**config.mk**
```make
export PLATFORM = ihp-sg13g2
export DESIGN_NAME = sar_search
export DESIGN_NICKNAME = d
export VERILOG_FILES = /design/src/rtl/sar_search.sv
export SDC_FILE = /design/constraint.sdc
export NUM_CORES = 1
export LEC_CHECK = 0
export BUFFER_PORTS_ARGS = -buffer_cell sg13g2_buf_1
export CORE_MARGIN = 25
export CORE_UTILIZATION = 44
export CTS_CLUSTER_SIZE = 6
export DETAILED_ROUTE_END_ITERATION = 10
export PLACE_DENSITY = 0.71
export RECOVER_POWER = 25
export SLEW_MARGIN = 20
export SYNTH_ARGS = -nofsm -noshare
export SYNTH_HDL_FRONTEND = slang
export SYNTH_SLANG_ARGS = --single-unit
```
**constraint.sdc**
```tcl
create_clock -name clk -period 1.7 [get_ports clk]
set_input_delay 0.34 -clock clk [delete_from_list [all_inputs] [get_ports clk]]
set_output_delay 0.34 -clock clk [all_outputs]
set_load 0.01 [all_outputs]
```
**src/rtl/sar_search.sv**
```systemverilog
// Successive-approximation search engine: drives trial into a combinational
// magnitude comparator and reconstructs the comparator's hidden operand from gt/lt/eq.
module sar_search #(
    parameter int WIDTH = 16,
    parameter int CNT_W = 5
) (
    input  logic             clk,
    input  logic             rst,
    input  logic             start,
    input  logic             cmp_gt,
    input  logic             cmp_lt,
    input  logic             cmp_eq,
    output logic [WIDTH-1:0] trial,
    output logic             busy,
    output logic             done,
    output logic [WIDTH-1:0] result,
    output logic             exact,
    output logic             err,
    output logic [CNT_W-1:0] compares
);

    localparam int KW = (WIDTH > 2) ? $clog2(WIDTH) : 1;

    typedef enum logic {
        S_IDLE,
        S_SEARCH
    } state_t;

    state_t           state_q, state_d;
    logic [WIDTH-1:0] trial_q, trial_d;
    logic [WIDTH-1:0] result_q, result_d;
    logic [KW-1:0]    k_q, k_d;
    logic [CNT_W-1:0] cnt_q, cnt_d;
    logic             exact_q, exact_d;
    logic             err_q, err_d;
    logic             done_q, done_d;

    logic [WIDTH-1:0] trial_upd;
    logic [KW-1:0]    k_m1;
    logic             one_hot;

    assign k_m1    = k_q - 1'b1;
    assign one_hot = ({cmp_gt, cmp_lt, cmp_eq} == 3'b100) ||
                     ({cmp_gt, cmp_lt, cmp_eq} == 3'b010) ||
                     ({cmp_gt, cmp_lt, cmp_eq} == 3'b001);

    always_comb begin
        state_d   = state_q;
        trial_d   = trial_q;
        result_d  = result_q;
        k_d       = k_q;
        cnt_d     = cnt_q;
        exact_d   = exact_q;
        err_d     = err_q;
        done_d    = 1'b0;
        trial_upd = trial_q;

        case (state_q)
            S_IDLE: begin
                if (start) begin
                    state_d = S_SEARCH;
                    trial_d = {1'b1, {(WIDTH-1){1'b0}}};
                    k_d     = KW'(WIDTH - 1);
                    cnt_d   = '0;
                    exact_d = 1'b0;
                    err_d   = 1'b0;
                end
            end
            S_SEARCH: begin
                cnt_d = cnt_q + 1'b1;
                // Decide bit k from the flags, then probe the next lower bit.
                if (cmp_gt) begin
                    trial_upd[k_q] = 1'b0;
                end
                if (k_q != '0) begin
                    trial_upd[k_m1] = 1'b1;
                end
                if (!one_hot) begin
                    result_d = '0;
                    err_d    = 1'b1;
                    state_d  = S_IDLE;
                    done_d   = 1'b1;
                end else if (cmp_eq) begin
                    result_d = trial_q;
                    exact_d  = 1'b1;
                    state_d  = S_IDLE;
                    done_d   = 1'b1;
                end else if (k_q != '0) begin
                    trial_d = trial_upd;
                    k_d     = k_m1;
                end else begin
                    trial_d  = trial_upd;
                    result_d = trial_upd;
                    exact_d  = 1'b0;
                    state_d  = S_IDLE;
                    done_d   = 1'b1;
                end
            end
            default: state_d = S_IDLE;
        endcase
    end

    always_ff @(posedge clk) begin
        if (rst) begin
            state_q  <= S_IDLE;
            trial_q  <= '0;
            result_q <= '0;
            k_q      <= '0;
            cnt_q    <= '0;
            exact_q  <= 1'b0;
            err_q    <= 1'b0;
            done_q   <= 1'b0;
        end else begin
            state_q  <= state_d;
            trial_q  <= trial_d;
            result_q <= result_d;
            k_q      <= k_d;
            cnt_q    <= cnt_d;
            exact_q  <= exact_d;
            err_q    <= err_d;
            done_q   <= done_d;
        end
    end

    assign trial    = trial_q;
    assign busy     = (state_q == S_SEARCH);
    assign done     = done_q;
    assign result   = result_q;
    assign exact    = exact_q;
    assign err      = err_q;
    assign compares = cnt_q;

endmodule

```
# ---- Word-level counts from Yosys, hierarchy flattened
# Index checks and enable logic that the tools add are counted.
dict set report classes {
  add_sub_neg 2
  n_lt_le_gt_ge 4
  n_eq_ne 10
  muxes 36
  bitwise 4
  n_reduce_logical 11
}
# cell count
set op_table {}
lappend op_table {{$mux 16} 9}
lappend op_table {{$pmux 16 s2} 1}
lappend op_table {{$and 16x16->16} 1}
lappend op_table {{$mux 4} 4}
lappend op_table {{$not 16->16} 1}
lappend op_table {{$or 16x16->16} 1}
lappend op_table {{$mux 1} 14}
lappend op_table {{$lt 4x5->1 const B} 2}
lappend op_table {{$pmux 5 s2} 1}
lappend op_table {{$demux 1 s4} 2}
lappend op_table {{$ge 4x1->1 const B} 2}
lappend op_table {{$pmux 4 s2} 1}
lappend op_table {{$ne 2x2->1 const B} 3}
lappend op_table {{$ne 3x3->1 const B} 2}
lappend op_table {{$pmux 1 s2} 3}
lappend op_table {{$reduce_and 3->1} 2}
lappend op_table {{$add 5x1->5 const B} 1}
lappend op_table {{$mux 5} 1}
lappend op_table {{$ne 2x1->1 const B} 2}
lappend op_table {{$reduce_and 2->1} 2}
lappend op_table {{$reduce_and 4->1} 1}
lappend op_table {{$reduce_bool 4->1} 1}
lappend op_table {{$sub 4x1->4 const B} 1}
lappend op_table {{$eq 3x1->1 const B} 1}
lappend op_table {{other kinds (6)} 8}
dict set report totals {
  regBits 45
  inputBits 6
  output_inout_bits 41
  elab_cells 75
}

# ---- Logic depth before layout (Yosys ltp)
# Gate-level depths: netlist (run 1).
dict set report logic_depth {
  ltp_word 13
  depth_mapped 7
  mapped_depth_nobuf 5
}

# ---- Worst setup path before layout (run 1)
# Ideal clock, no wire load.
dict set report synth_path {
  path_kind {input port to flip-flop}
  from {in cmp_gt}
  to {reg result_q[1] (netlist: result[1])}
  setup_ps 126
  arrival_time_ps 1136
  required_time_ps 1574
  path_slack_ps 438
  path_stages 6
  path_cell_list {xor2_1 -> nand2_1 -> o21ai_1 -> buf_8 -> nand3_1 -> a21oi_1}
}
dict set report synth_between {
  elab_chain_len 7
  word_cells_on_any_way 14
}
# element line_no
set synth_rtl {}
lappend synth_rtl {{start: declaration} 10} ;# input logic cmp_gt,
lappend synth_rtl {{$mux 16} 72} ;# if (cmp_gt) begin
lappend synth_rtl {{$mux 16} 58} ;# case (state_q)
lappend synth_rtl {{$or 16x16->16 (no source line)} -}
lappend synth_rtl {{$mux 16} 75} ;# if (k_q != '0) begin
lappend synth_rtl {{$mux 16} 88} ;# end else if (k_q != '0) begin
lappend synth_rtl {{$mux 16} 83} ;# end else if (cmp_eq) begin
lappend synth_rtl {{$mux 16} 78} ;# if (!one_hot) begin
lappend synth_rtl {{end signal: assignment} 116} ;# result_q <= result_d;
lappend synth_rtl {{end: declaration} 31} ;# logic [WIDTH-1:0] result_q, result_d;
# Parallel ways exist; a longest one is shown, timed or not. The select of a mux whose other input is x is not followed.
# A chain may end at the register's enable or synchronous reset.

# ---- Worst setup path after layout (run 1)
dict set report layout_path {
  from {reg k_q[2]}
  to {reg result_q[0] (netlist: result[0])}
}
dict set report layout_between {
  elab_chain_len 13
  word_cells_on_any_way 23
}
# element line_no
set layout_rtl {}
lappend layout_rtl {{start: declaration} 32} ;# logic [KW-1:0] k_q, k_d;
lappend layout_rtl {{start signal: assignment} 117} ;# k_q <= k_d;
lappend layout_rtl {{parallel branches: the longest is 13 deep, another holds $lt 4x5->1} -}
# Several ways; the timed one is not identified. The select of a mux whose other input is x is not followed.

==> results of run 1 <==
==> layout by cell type, fill, tap and decap left out <==
cell | synthesis | layout
mux2_1 | 2 | 2
and2_1 | 10 | 10
nor4_1 | 1 | 1
or4_1 | 1 | 1
buf_2 | 5 | 1
nand3_1 | 20 | 20
buf_1 | 20 | 84
nand3b_1 | 5 | 5
tiehi | 1 | 45
nor4_2 | 1 | 1
xor2_1 | 2 | 2
or2_1 | 2 | 2
nand2_1 | 23 | 23
nor3_1 | 8 | 8
a221oi_1 | 12 | 12
buf_4 | 0 | 9
a21oi_1 | 45 | 45
a21o_1 | 5 | 5
a22oi_1 | 20 | 20
xnor2_1 | 1 | 1
nor2b_1 | 8 | 8
o21ai_1 | 28 | 28
inv_1 | 15 | 18
nor2b_2 | 1 | 1
nor2_1 | 27 | 27
dfrbpq_1 | 45 | 45
nand4_1 | 2 | 2
nand2b_1 | 18 | 18
==> worst register-to-register path, stage by stage (launching register included) <==
cell,delay [ns]
dfrbpq_1,0.26
nor4_2,0.22
nand2_1,0.10
o21ai_1,0.14
buf_1,0.18
buf_1,0.15
a22oi_1,0.08
nor2_1,0.06
==> where the power goes <==
group | switching [mW] | total (mW) | internal, mW
sequential | 0.0232 | 1.49 | 1.47
combinational | 0.169 | 0.258 | 0.0892
clock | 0.229 | 0.429 | 0.200
==> path summary, 6_finish.rpt <==
check / from / to / slack (ns) / cells after the start
setup / recovery: k_q[2]$_SDFFE_PP0P_ / result[0]$_SDFFE_PP0P_ / 0.40 / 7
hold / removal: result[4]$_SDFFE_PP0P_ / result[4]$_SDFFE_PP0P_ / 0.30 / 2
setup reg to reg: k_q[2]$_SDFFE_PP0P_ / result[0]$_SDFFE_PP0P_ / 0.40 / 7
hold reg to reg: result[4]$_SDFFE_PP0P_ / result[4]$_SDFFE_PP0P_ / 0.30 / 2
==> flip-flops by register name, summed over array words and instances, names as in the netlist <==
name	count
err	1
done	1
busy	1
trial	16
compares	5
k_q	4
result	16
exact	1
==> per-stage QoR <==
stage	hold WS, ns	total power, mW
after CTS	0.298	2.19
after detailed placement	0.286	1.76
after global placement	0.280	1.76
after floorplan	0.298	1.69
after global routing	0.313	2.27
final	0.295	2.18
==> cells by family after synthesis <==
| logic type | share of synthesized area |
|---|---|
| buffers and inverters | 0.0661 |
| XOR/XNOR | 0.00901 |
| flip-flops | 0.456 |
| AND/OR/NAND/NOR | 0.229 |
| other | 0.00150 |
| AO/OA/AOI/OAI | 0.231 |
| multiplexers | 0.00751 |
==> final cells by class <==
| cell class | count | area share |
|---|---|---|
| multi-input cells | 242 | 0.405 |
| tie cells | 45 | 0.0575 |
| inverters | 15 | 0.0144 |
| clock buffers | 9 | 0.0230 |
| flip-flops and latches | 45 | 0.388 |
| repair buffers | 85 | 0.109 |
| clock inverters | 3 | 0.00287 |
==> layer usage <==
metal	GRT usage	part of all wire	vias up
Metal3	0.0904	0.42	81
Metal1	-	-	1380
Metal5	0	0.0048	-
Metal2	0.158	0.52	1181
Metal4	0.000572	0.047	6
==> synthesized netlist by cell type, drive strengths merged <==
master  number  share of area
a21oi       45          0.084
dfrbpq      45           0.46
o21ai       28          0.053
buf         27          0.049
nor2        27          0.041
nand2       23          0.035
a22oi       20          0.045
nand3       20          0.038
nand2b      18          0.034
inv         15          0.017
a221oi      12          0.036
and2        10          0.019
nor2b        9          0.018
nor3         8          0.015
a21o         5          0.013
nand3b       5          0.013
mux2         2         0.0075
nand4        2         0.0045
nor4         2         0.0068
or2          2         0.0038
xor2         2         0.0060
or4          1         0.0030
tiehi        1         0.0015
xnor2        1         0.0030
==> reports/summary.txt, run 1 <==
CLOCK TREE
----------------------------------------------------------------------------------------
TritonCTS buffer count                                                                 9
Clock root buffer                                                                  buf_4
Number of H-tree branching levels                                                      3
TritonCTS clock tree                                                                done
Clock tree sinks                                                                      45
Post-CTS resize count                                                                  0
Number of hold-repair buffers added at the cts stage                                   0
Clock-pin transition on the worst setup and hold timing paths                    0.04 ns
Buffer depth of the longest clock path                                                 2
Worst-Skew Late Latency                                                          0.23 ns
Number of post-CTS setup repair buffers                                                0

CRITICAL PATH
----------------------------------------------------------------------------------------
Startpoint kind of the worst setup timing path                                 flip-flop
Worst path most repeated cell                                                      buf_1
Standard cell with the maximum stage delay on the critical path                 dfrbpq_1
Max incr delay on CP                                                             0.26 ns
Kind of cell with the highest combined delay on the critical path           simple AND/OR/NAND/NOR gates
Critical path start-end classification                                           reg2reg
Arrival time reported for the critical path endpoint                             1.41 ns
Cell breakdown of the critical path                                         nor4_2, nand2_1, o21ai_1, buf_1, buf_1, a22oi_1, nor2_1
Max Fanout on Critical Path                                                            8
Bufs and invs on worst path                                                            2
Required time worst endpoint                                                     1.80 ns
CP Capture Type                                                                flip-flop

FLOORPLANNING
----------------------------------------------------------------------------------------
Initial Utilization                                                                0.455
Number of I/O pins                                                                    47
Number of cell rows                                                                   27
Total die area                                                                24,000 um2
DIE WIDTH                                                                         155 um
Tapcell Cnt                                                                            0
Die Ht                                                                            155 um
Area inside the core boundary                                                 10,600 um2

POWER
----------------------------------------------------------------------------------------
Pwr dens                                                                      383 nW/um2
Maximum vdd ir drop                                                              3.20 mV
Leak                                                                              319 nW

PLACED DESIGN
----------------------------------------------------------------------------------------
Number of buffer cells added on primary ports                                         46
Placed Cells incl. Taps                                                              432
Total half-perimeter wirelength after legalization and detailed placement        8.24 mm
DP Area                                                                         5540 um2
Weighted congestion reported at the end of routability-driven placement            0.521
Placement Setup Slack                                                           0.222 ns

STA
----------------------------------------------------------------------------------------
Fin worst setup slack                                                           0.397 ns
Pins over their fanout limit                                                           0
Hold Fails Final Rpt                                                                   0
Final number of setup-violating endpoints                                              0
Pins over their slew limit                                                             0
Final sum of negative setup slack                                                   0 ns
Final worst clock skew                                                        0.00532 ns
Unrepaired setup endpoints after global routing                                       no
Share of the clock period used by the worst path                                   0.767
Slew HR                                                                            0.863
Time the final worst path needs with I/O delays and setup                        1.30 ns
Peak Freq                                                                        767 MHz
Transition time of the tightest slew-check pin                                  0.343 ns

GRT
----------------------------------------------------------------------------------------
Grt ovf                                                                                0
Global-route wire length before repair                                           16.6 mm
Number of antenna violations at the first check in global routing                      0
Number of global-route vias before repair                                          2,647
All-Layer GR Usage                                                                0.0603
Pin count of the biggest net entering global routing                                   9

FINAL LAYOUT
----------------------------------------------------------------------------------------
Total area of multi-input combinational cells                                   2300 um2
Final Instance Area                                                             5680 um2
Antenna diode count                                                                    0
Final cell count without fillers                                                     444
Fraction of layout instances using a drive strength above 1                       0.0270
Area added between synthesis and finish                                            17.5%
Storage element area                                                            2200 um2
Final net count                                                                      449
Fill cell total of the finished layout                                               654
Final standard cell utilization of the core                                        0.535

ROUTING
----------------------------------------------------------------------------------------
Total Metal4 wirelength after detailed routing                                    483 um
Residual DRC                                                                           0
DR vias                                                                            2,648
1st-pass router iterations                                                             4
Per-cell routed wire length                                                      23.2 um
DRT antenna net count                                                                  0
Metal3 routed WL                                                                 4.37 mm
Detailed-routing wirelength on Metal2                                            5.42 mm
DRT Wirelength                                                                   10.3 mm
DR iter-0 viols                                                                      188
Drt via density                                                                     5.96

RUN STATUS
----------------------------------------------------------------------------------------
Result of the run                                                           finished clean

JOB
----------------------------------------------------------------------------------------
Maxcap violations                                                                      0

YOSYS
----------------------------------------------------------------------------------------
Post-Syn Area per Cell                                                          14.7 um2
Yosys warning total                                                                    1
Number of different library cells in the post-synthesis netlist                       28
Summed instance area of the synthesized netlist                                 4840 um2
Cells after synthesis                                                                330
Register area share after synthesis                                                0.456
Register bit total from synthesis                                                     45

MIN PATH
----------------------------------------------------------------------------------------
HP Class                                                                         reg2reg

Note: power is estimated with default switching activity, not from simulation.
==> run 2: changes to the inputs <==
==> constraint.sdc (replaced) <==
create_clock -name clk -period 1.21 [get_ports clk]
set_input_delay 0.242 -clock clk [delete_from_list [all_inputs] [get_ports clk]]
set_output_delay 0.242 -clock clk [all_outputs]
set_load 0.01 [all_outputs]
==> reports/summary.txt, run 2 (same netlist as run 1, synthesis figures left out) <==
RUN STATUS
----------------------------------------------------------------------------------------
Result of the run                                                           finished clean

CRITICAL PATH
----------------------------------------------------------------------------------------
WP depth                                                                               7   unchanged
Max Fanout on Critical Path                                                            8   unchanged
Max incr delay on CP                                                             0.22 ns   -0.04 ns
CP Capture Type                                                                flip-flop
Worst reg2reg startpoint                                                    k_q[0]$_SDFFE_PP0P_
Kind of cell with the highest combined delay on the critical path           simple AND/OR/NAND/NOR gates
Startpoint kind of the worst setup timing path                                 flip-flop
Required time worst endpoint                                                     1.30 ns   -0.50 ns
Critical path capture point                                                 trial[4]$_SDFFE_PP0P_
Reg-to-reg setup timing slack                                                    0.08 ns   -0.31 ns
Endpoint of the worst register-to-register path                             trial[4]$_SDFFE_PP0P_
Depth of the worst register-to-register path                                           7   unchanged
Bufs and invs on worst path                                                            2   unchanged
Cell breakdown of the critical path                                         buf_2, nor2b_1, buf_1, a21oi_1, nand2_1, a21oi_1, nor3_1
Standard cell with the maximum stage delay on the critical path                  nor2b_1
Critical path start-end classification                                           reg2reg
Worst path most repeated cell                                                    a21oi_1
Launch point of the critical path                                           k_q[0]$_SDFFE_PP0P_
Arrival time reported for the critical path endpoint                             1.22 ns   -0.19 ns

FINAL LAYOUT
----------------------------------------------------------------------------------------
Final net count                                                                      476   +6.0%
Final cell count without fillers                                                     471   +6.1%
Antenna diode count                                                                    0   unchanged
Final standard cell utilization of the core                                        0.560   +0.0256
Fraction of layout instances using a drive strength above 1                       0.0679   +0.0409
Final Instance Area                                                             5950 um2   +4.8%
Leading cell type in the layout, fill and taps excluded                            buf_1
Area added between synthesis and finish                                            23.2%
Commonest cells after routing, fill and taps aside                          buf_1, a21oi_1, tiehi

STA
----------------------------------------------------------------------------------------
Slew HR                                                                            0.920   +0.0565
Share of the clock period used by the worst path                                   0.932   +0.165
Pins over their fanout limit                                                           0   unchanged
Hold Fails Final Rpt                                                                   0   unchanged
Final worst clock skew                                                        0.00539 ns   +0.0000762 ns
Transition time of the tightest slew-check pin                                  0.201 ns   -0.142 ns
Final number of setup-violating endpoints                                              0   unchanged
Time the final worst path needs with I/O delays and setup                        1.13 ns   -0.175 ns
Final sum of negative setup slack                                                   0 ns   unchanged
Peak Freq                                                                        887 MHz   +16%
Pins over their slew limit                                                             0   unchanged
Unrepaired setup endpoints after global routing                                      yes

POWER
----------------------------------------------------------------------------------------
Pwr dens                                                                      522 nW/um2   +36%
Overall power after layout                                                       3.11 mW   +43%
Maximum vdd ir drop                                                              6.79 mV   +110%
Leak                                                                              308 nW   -3.3%

CLOCK TREE
----------------------------------------------------------------------------------------
Number of H-tree branching levels                                                      3   unchanged
Worst-Skew Late Latency                                                          0.23 ns   about the same
TritonCTS clock tree                                                                done
Clock root buffer                                                                  buf_4
TritonCTS buffer count                                                                 9   unchanged
Clock-pin transition on the worst setup and hold timing paths                    0.05 ns   about the same
Clock tree sinks                                                                      45   unchanged
Buffer depth of the longest clock path                                                 2   unchanged

GRT
----------------------------------------------------------------------------------------
Grt ovf                                                                                0   unchanged
All-Layer GR Usage                                                                0.0611   +0.000832
Pin count of the biggest net entering global routing                                   9   unchanged
Global-route wire length before repair                                           16.6 mm   +0.39%
Number of global-route vias before repair                                          2,685   +1.4%
Number of antenna violations at the first check in global routing                      0   unchanged

FLOORPLANNING
----------------------------------------------------------------------------------------
Tapcell Cnt                                                                            0   unchanged
Number of cell rows                                                                   27   unchanged
Area inside the core boundary                                                 10,600 um2   unchanged
DIE WIDTH                                                                         155 um   unchanged
Number of I/O pins                                                                    47   unchanged
Total die area                                                                24,000 um2   unchanged
Initial Utilization                                                                0.455   unchanged
Die Ht                                                                            155 um   unchanged

ROUTING
----------------------------------------------------------------------------------------
1st-pass router iterations                                                             4   unchanged
Drt via density                                                                     5.78   -3.1%
Residual DRC                                                                           0   unchanged
Detailed-routing wirelength on Metal2                                            5.44 mm   +0.48%
Metal3 routed WL                                                                 4.44 mm   +1.7%
Per-cell routed wire length                                                      22.2 um   -4.4%
Total Metal4 wirelength after detailed routing                                    587 um   +22%
DRT Wirelength                                                                   10.5 mm   +1.5%
DR iter-0 viols                                                                      261   +39%
DRT antenna net count                                                                  0   unchanged
DR vias                                                                            2,722   +2.8%

PLACED DESIGN
----------------------------------------------------------------------------------------
Total half-perimeter wirelength after legalization and detailed placement        8.44 mm   +2.5%
DP Area                                                                         5760 um2   +4.1%
Weighted congestion reported at the end of routability-driven placement            0.500   -4.0%
Placed Cells incl. Taps                                                              457   +5.8%
Number of buffer cells added on primary ports                                         46   unchanged

JOB
----------------------------------------------------------------------------------------
Maxcap violations                                                                      0   unchanged

MIN PATH
----------------------------------------------------------------------------------------
HP Class                                                                          in2reg

## run 2: metrics by stage
step                      worst slack, ns  hold WS (ns)
after floorplan                    0.0461         0.298
after global placement             -0.101         0.283
after detailed placement           -0.137         0.286
after CTS                          0.0125         0.251
after global routing            -0.000799         0.239
final                              0.0821         0.256
## run 2: metal layers
| layer | global-route usage | share of wire | up-vias |
|---|---|---|---|
| Metal1 | - | - | 1433 |
| Metal2 | 0.164 | 0.52 | 1193 |
| Metal3 | 0.0877 | 0.42 | 96 |
| Metal4 | 0.00172 | 0.056 | 0 |
| Metal5 | 0 | 0 | - |
## run 2: power breakdown
group	switching (mW)	internal, mW	total (mW)
sequential	0.0274	2.06	2.09
combinational	0.252	0.160	0.412
clock	0.331	0.281	0.612
total	0.610	2.50	3.11
## run 2: final cells by class
| class | count | area, um2 |
|---|---|---|
| Clock inverter | 3 | 16.3 |
| Sequential cell | 45 | 2210 |
| Multi-Input combinational cell | 242 | 2320 |
| Tie cell | 45 | 327 |
| Inverter | 15 | 81.6 |
| Timing Repair Buffer | 112 | 876 |
| Fill cell | 638 | 4680 |
| Clock buffer | 9 | 131 |
## run 2: worst min path at each step
stage                              endpoint  depth (start not counted)                    start  slack [ns]
floorplan           result[15]$_SDFFE_PP0P_                          2  result[15]$_SDFFE_PP0P_        0.30
global placement     result[4]$_SDFFE_PP0P_                          2   result[4]$_SDFFE_PP0P_        0.28
detailed placement   result[4]$_SDFFE_PP0P_                          2   result[4]$_SDFFE_PP0P_        0.29
CTS                   trial[8]$_SDFFE_PP0P_                          2                      rst        0.25
global route          trial[8]$_SDFFE_PP0P_                          2                      rst        0.24
finish                trial[8]$_SDFFE_PP0P_                          2                      rst        0.26
## run 2: repair_timing
action                                  in CTS  in global routing
resized for setup                            0                 11
hold buffers                                 0                  0
hold endpoints to repair                     0                  0
setup buffers                                0                  2
endpoints found under the setup margin       0                 19
==> run 3: changes to the inputs <==
--- a/config.mk
+++ b/config.mk
@@ -7,12 +7,13 @@
 export LEC_CHECK = 0
 export BUFFER_PORTS_ARGS = -buffer_cell sg13g2_buf_1
 export CORE_MARGIN = 25
-export CORE_UTILIZATION = 44
+export CORE_UTILIZATION = 57
 export CTS_CLUSTER_SIZE = 6
 export DETAILED_ROUTE_END_ITERATION = 10
-export PLACE_DENSITY = 0.71
+export PLACE_DENSITY = 0.9
 export RECOVER_POWER = 25
 export SLEW_MARGIN = 20
 export SYNTH_ARGS = -nofsm -noshare
 export SYNTH_HDL_FRONTEND = slang
 export SYNTH_SLANG_ARGS = --single-unit
+export TNS_END_PERCENT = 1
==> reports/summary.txt, run 3 (same netlist as run 1, synthesis figures left out) <==
RUN STATUS
----------------------------------------------------------------------------------------
Result of the run                                                           finished clean

FLOORPLANNING
----------------------------------------------------------------------------------------
Initial Utilization                                                                0.610   +0.155
DIE WIDTH                                                                         142 um   -8.2%
Area inside the core boundary                                                   7930 um2   -25%
Number of I/O pins                                                                    47   unchanged
Total die area                                                                20,200 um2   -16%
Number of cell rows                                                                   23   -15%
Die Ht                                                                            142 um   -8.2%
Tapcell Cnt                                                                            0   unchanged

ROUTING
----------------------------------------------------------------------------------------
Residual DRC                                                                           0   unchanged
1st-pass router iterations                                                             5   +1
DR iter-0 viols                                                                      306   +17%
Total Metal4 wirelength after detailed routing                                    634 um   +8.0%
DRT Wirelength                                                                   10.5 mm   +0.18%
DR vias                                                                            2,801   +2.9%
DRT antenna net count                                                                  0   unchanged
Drt via density                                                                     5.97   +3.3%
Metal3 routed WL                                                                 4.43 mm   -0.25%
Detailed-routing wirelength on Metal2                                            5.42 mm   -0.42%
Per-cell routed wire length                                                      22.4 um   +0.61%

FINAL LAYOUT
----------------------------------------------------------------------------------------
Final cell count without fillers                                                     469   -0.42%
Final net count                                                                      474   -0.42%
Commonest cells after routing, fill and taps aside                          buf_1, a21oi_1, tiehi
Total area of multi-input combinational cells                                   2300 um2   -0.55%
Antenna diode count                                                                    0   unchanged
Leading cell type in the layout, fill and taps excluded                            buf_1
Final standard cell utilization of the core                                        0.749   +0.189
Area added between synthesis and finish                                            22.9%
Fraction of layout instances using a drive strength above 1                       0.0597   -0.00824
Storage element area                                                            2210 um2   unchanged
Fill cell total of the finished layout                                               390   -39%

STA
----------------------------------------------------------------------------------------
Slew HR                                                                            0.903   -0.0162
Transition time of the tightest slew-check pin                                  0.242 ns   +0.0406 ns
Final number of setup-violating endpoints                                              0   unchanged
Final worst clock skew                                                        0.00467 ns   -0.000722 ns
Share of the clock period used by the worst path                                   0.943   +0.0108
Fin worst setup slack                                                          0.0691 ns   -0.0130 ns
Pins over their fanout limit                                                           0   unchanged
Time the final worst path needs with I/O delays and setup                        1.14 ns   +0.0130 ns
Unrepaired setup endpoints after global routing                                      yes
Pins over their slew limit                                                             0   unchanged
Hold Fails Final Rpt                                                                   0   unchanged
Peak Freq                                                                        877 MHz   -1.1%

CRITICAL PATH
----------------------------------------------------------------------------------------
Worst path most repeated cell                                                      buf_1
Worst reg2reg startpoint                                                    k_q[2]$_SDFFE_PP0P_
Arrival time reported for the critical path endpoint                             1.26 ns   +0.04 ns
Max Fanout on Critical Path                                                            6   -2
Endpoint of the worst register-to-register path                             result[14]$_SDFFE_PP0P_
Critical path start-end classification                                           reg2reg
CP Capture Type                                                                flip-flop
Startpoint kind of the worst setup timing path                                 flip-flop
Reg-to-reg setup timing slack                                                    0.07 ns   about the same
Required time worst endpoint                                                     1.33 ns   +0.03 ns
Kind of cell with the highest combined delay on the critical path           simple AND/OR/NAND/NOR gates
Max incr delay on CP                                                             0.23 ns   about the same
Cell breakdown of the critical path                                         buf_1, and2_1, buf_1, nand3_1, a22oi_1, nand2b_1, a21oi_1
Bufs and invs on worst path                                                            2   unchanged
Depth of the worst register-to-register path                                           7   unchanged
Standard cell with the maximum stage delay on the critical path                 dfrbpq_1

POWER
----------------------------------------------------------------------------------------
Pwr dens                                                                      522 nW/um2   about the same
Switching part of the total                                                        0.195   -0.00148
Clk network pwr share                                                              0.194   -0.003
Comb power frac                                                                    0.133   about the same
Maximum vdd ir drop                                                              5.17 mV   -24%
Leak                                                                              149 nW   -52%
Power spent charging and discharging nets                                         604 uW   -0.96%
Internal power consumption                                                       2.50 mW   about the same
Flop pwr share                                                                     0.673   +0.002

PLACED DESIGN
----------------------------------------------------------------------------------------
Weighted congestion reported at the end of routability-driven placement            0.505   +0.94%
Total half-perimeter wirelength after legalization and detailed placement        8.45 mm   about the same
Placed Cells incl. Taps                                                              455   -0.44%
Placement Setup Slack                                                          -0.157 ns   -0.0207 ns
Number of buffer cells added on primary ports                                         46   unchanged

MIN PATH
----------------------------------------------------------------------------------------
Launch point of the worst hold path                                                  rst
HP Class                                                                          in2reg
WHS Endpoint                                                                trial[1]$_SDFFE_PP0P_
Worst Hold Depth                                                                       2   unchanged

GRT
----------------------------------------------------------------------------------------
Number of global-route vias before repair                                          2,687   +0.074%
Number of antenna violations at the first check in global routing                      0   unchanged
Pin count of the biggest net entering global routing                                   9   unchanged
Grt ovf                                                                                0   unchanged
Global-route wire length before repair                                           16.4 mm   -1.3%
All-Layer GR Usage                                                                0.0726   +0.0116

CLOCK TREE
----------------------------------------------------------------------------------------
TritonCTS clock tree                                                                done
Clock tree sinks                                                                      45   unchanged
Number of hold-repair buffers added at the cts stage                                   0   unchanged
Number of H-tree branching levels                                                      3   unchanged
Clock root buffer                                                                  buf_4
TritonCTS buffer count                                                                 9   unchanged
Clock-pin transition on the worst setup and hold timing paths                    0.05 ns   about the same
Worst-Skew Late Latency                                                          0.23 ns   about the same
Buffer depth of the longest clock path                                                 2   unchanged

JOB
----------------------------------------------------------------------------------------
Maxcap violations                                                                      0   unchanged

run 3: worst max path at each step:
stage,startpoint,endpoint,cells after the start
final,k_q[2]$_SDFFE_PP0P_,result[14]$_SDFFE_PP0P_,7
after global routing,k_q[1]$_SDFFE_PP0P_,result[8]$_SDFFE_PP0P_,7
after CTS,busy$_SDFF_PP0_,busy,3
after detailed placement,cmp_gt,result[8]$_SDFFE_PP0P_,7
after global placement,cmp_gt,result[9]$_SDFFE_PP0P_,7
after floorplan,cmp_gt,result[1]$_SDFFE_PP0P_,6
run 3: layout make-up:
type | count | area share
multi-input combinational | 242 | 0.388
inverter | 15 | 0.0137
tie | 45 | 0.0550
clock inverter | 3 | 0.00275
clock buffer | 9 | 0.0220
sequential | 45 | 0.371
timing repair buffer | 110 | 0.147
run 3: power by group through the flow:
stage	registers (mW)	logic (mW)	clock network (mW)
2_1_floorplan	2.11	0.266	0
3_3_place_gp	2.11	0.385	0
3_5_place_dp	2.11	0.396	0
4_1_cts	2.09	0.399	0.621
5_1_grt	2.09	0.456	0.673
6_report	2.09	0.413	0.602
run 3: repair_timing:
action | in CTS | in global routing
endpoints found under the setup margin | 3 | 14
setup buffers | 2 | 0
endpoints found under the hold margin | 0 | 0
resized for setup | 0 | 8
pin swaps | 1 | 0
run 3: through the flow:
stage	power [mW]	hold slack (ns)	cell area [um2]	setup TNS [ns]
detailed placement	2.51	0.288	5760	-1.56
CTS	3.11	0.216	5920	0
global placement	2.50	0.281	5760	-0.856
global route	3.22	0.235	5940	-0.0303
floorplan	2.37	0.298	5150	0
finish	3.10	0.224	5940	0
run 3: routing by layer:
layer,global-route usage,up-vias,part of all wire
Metal5,0,-,0.00057
Metal4,0,2,0.060
Metal3,0.107,129,0.42
Metal2,0.194,1236,0.52
Metal1,-,1434,-
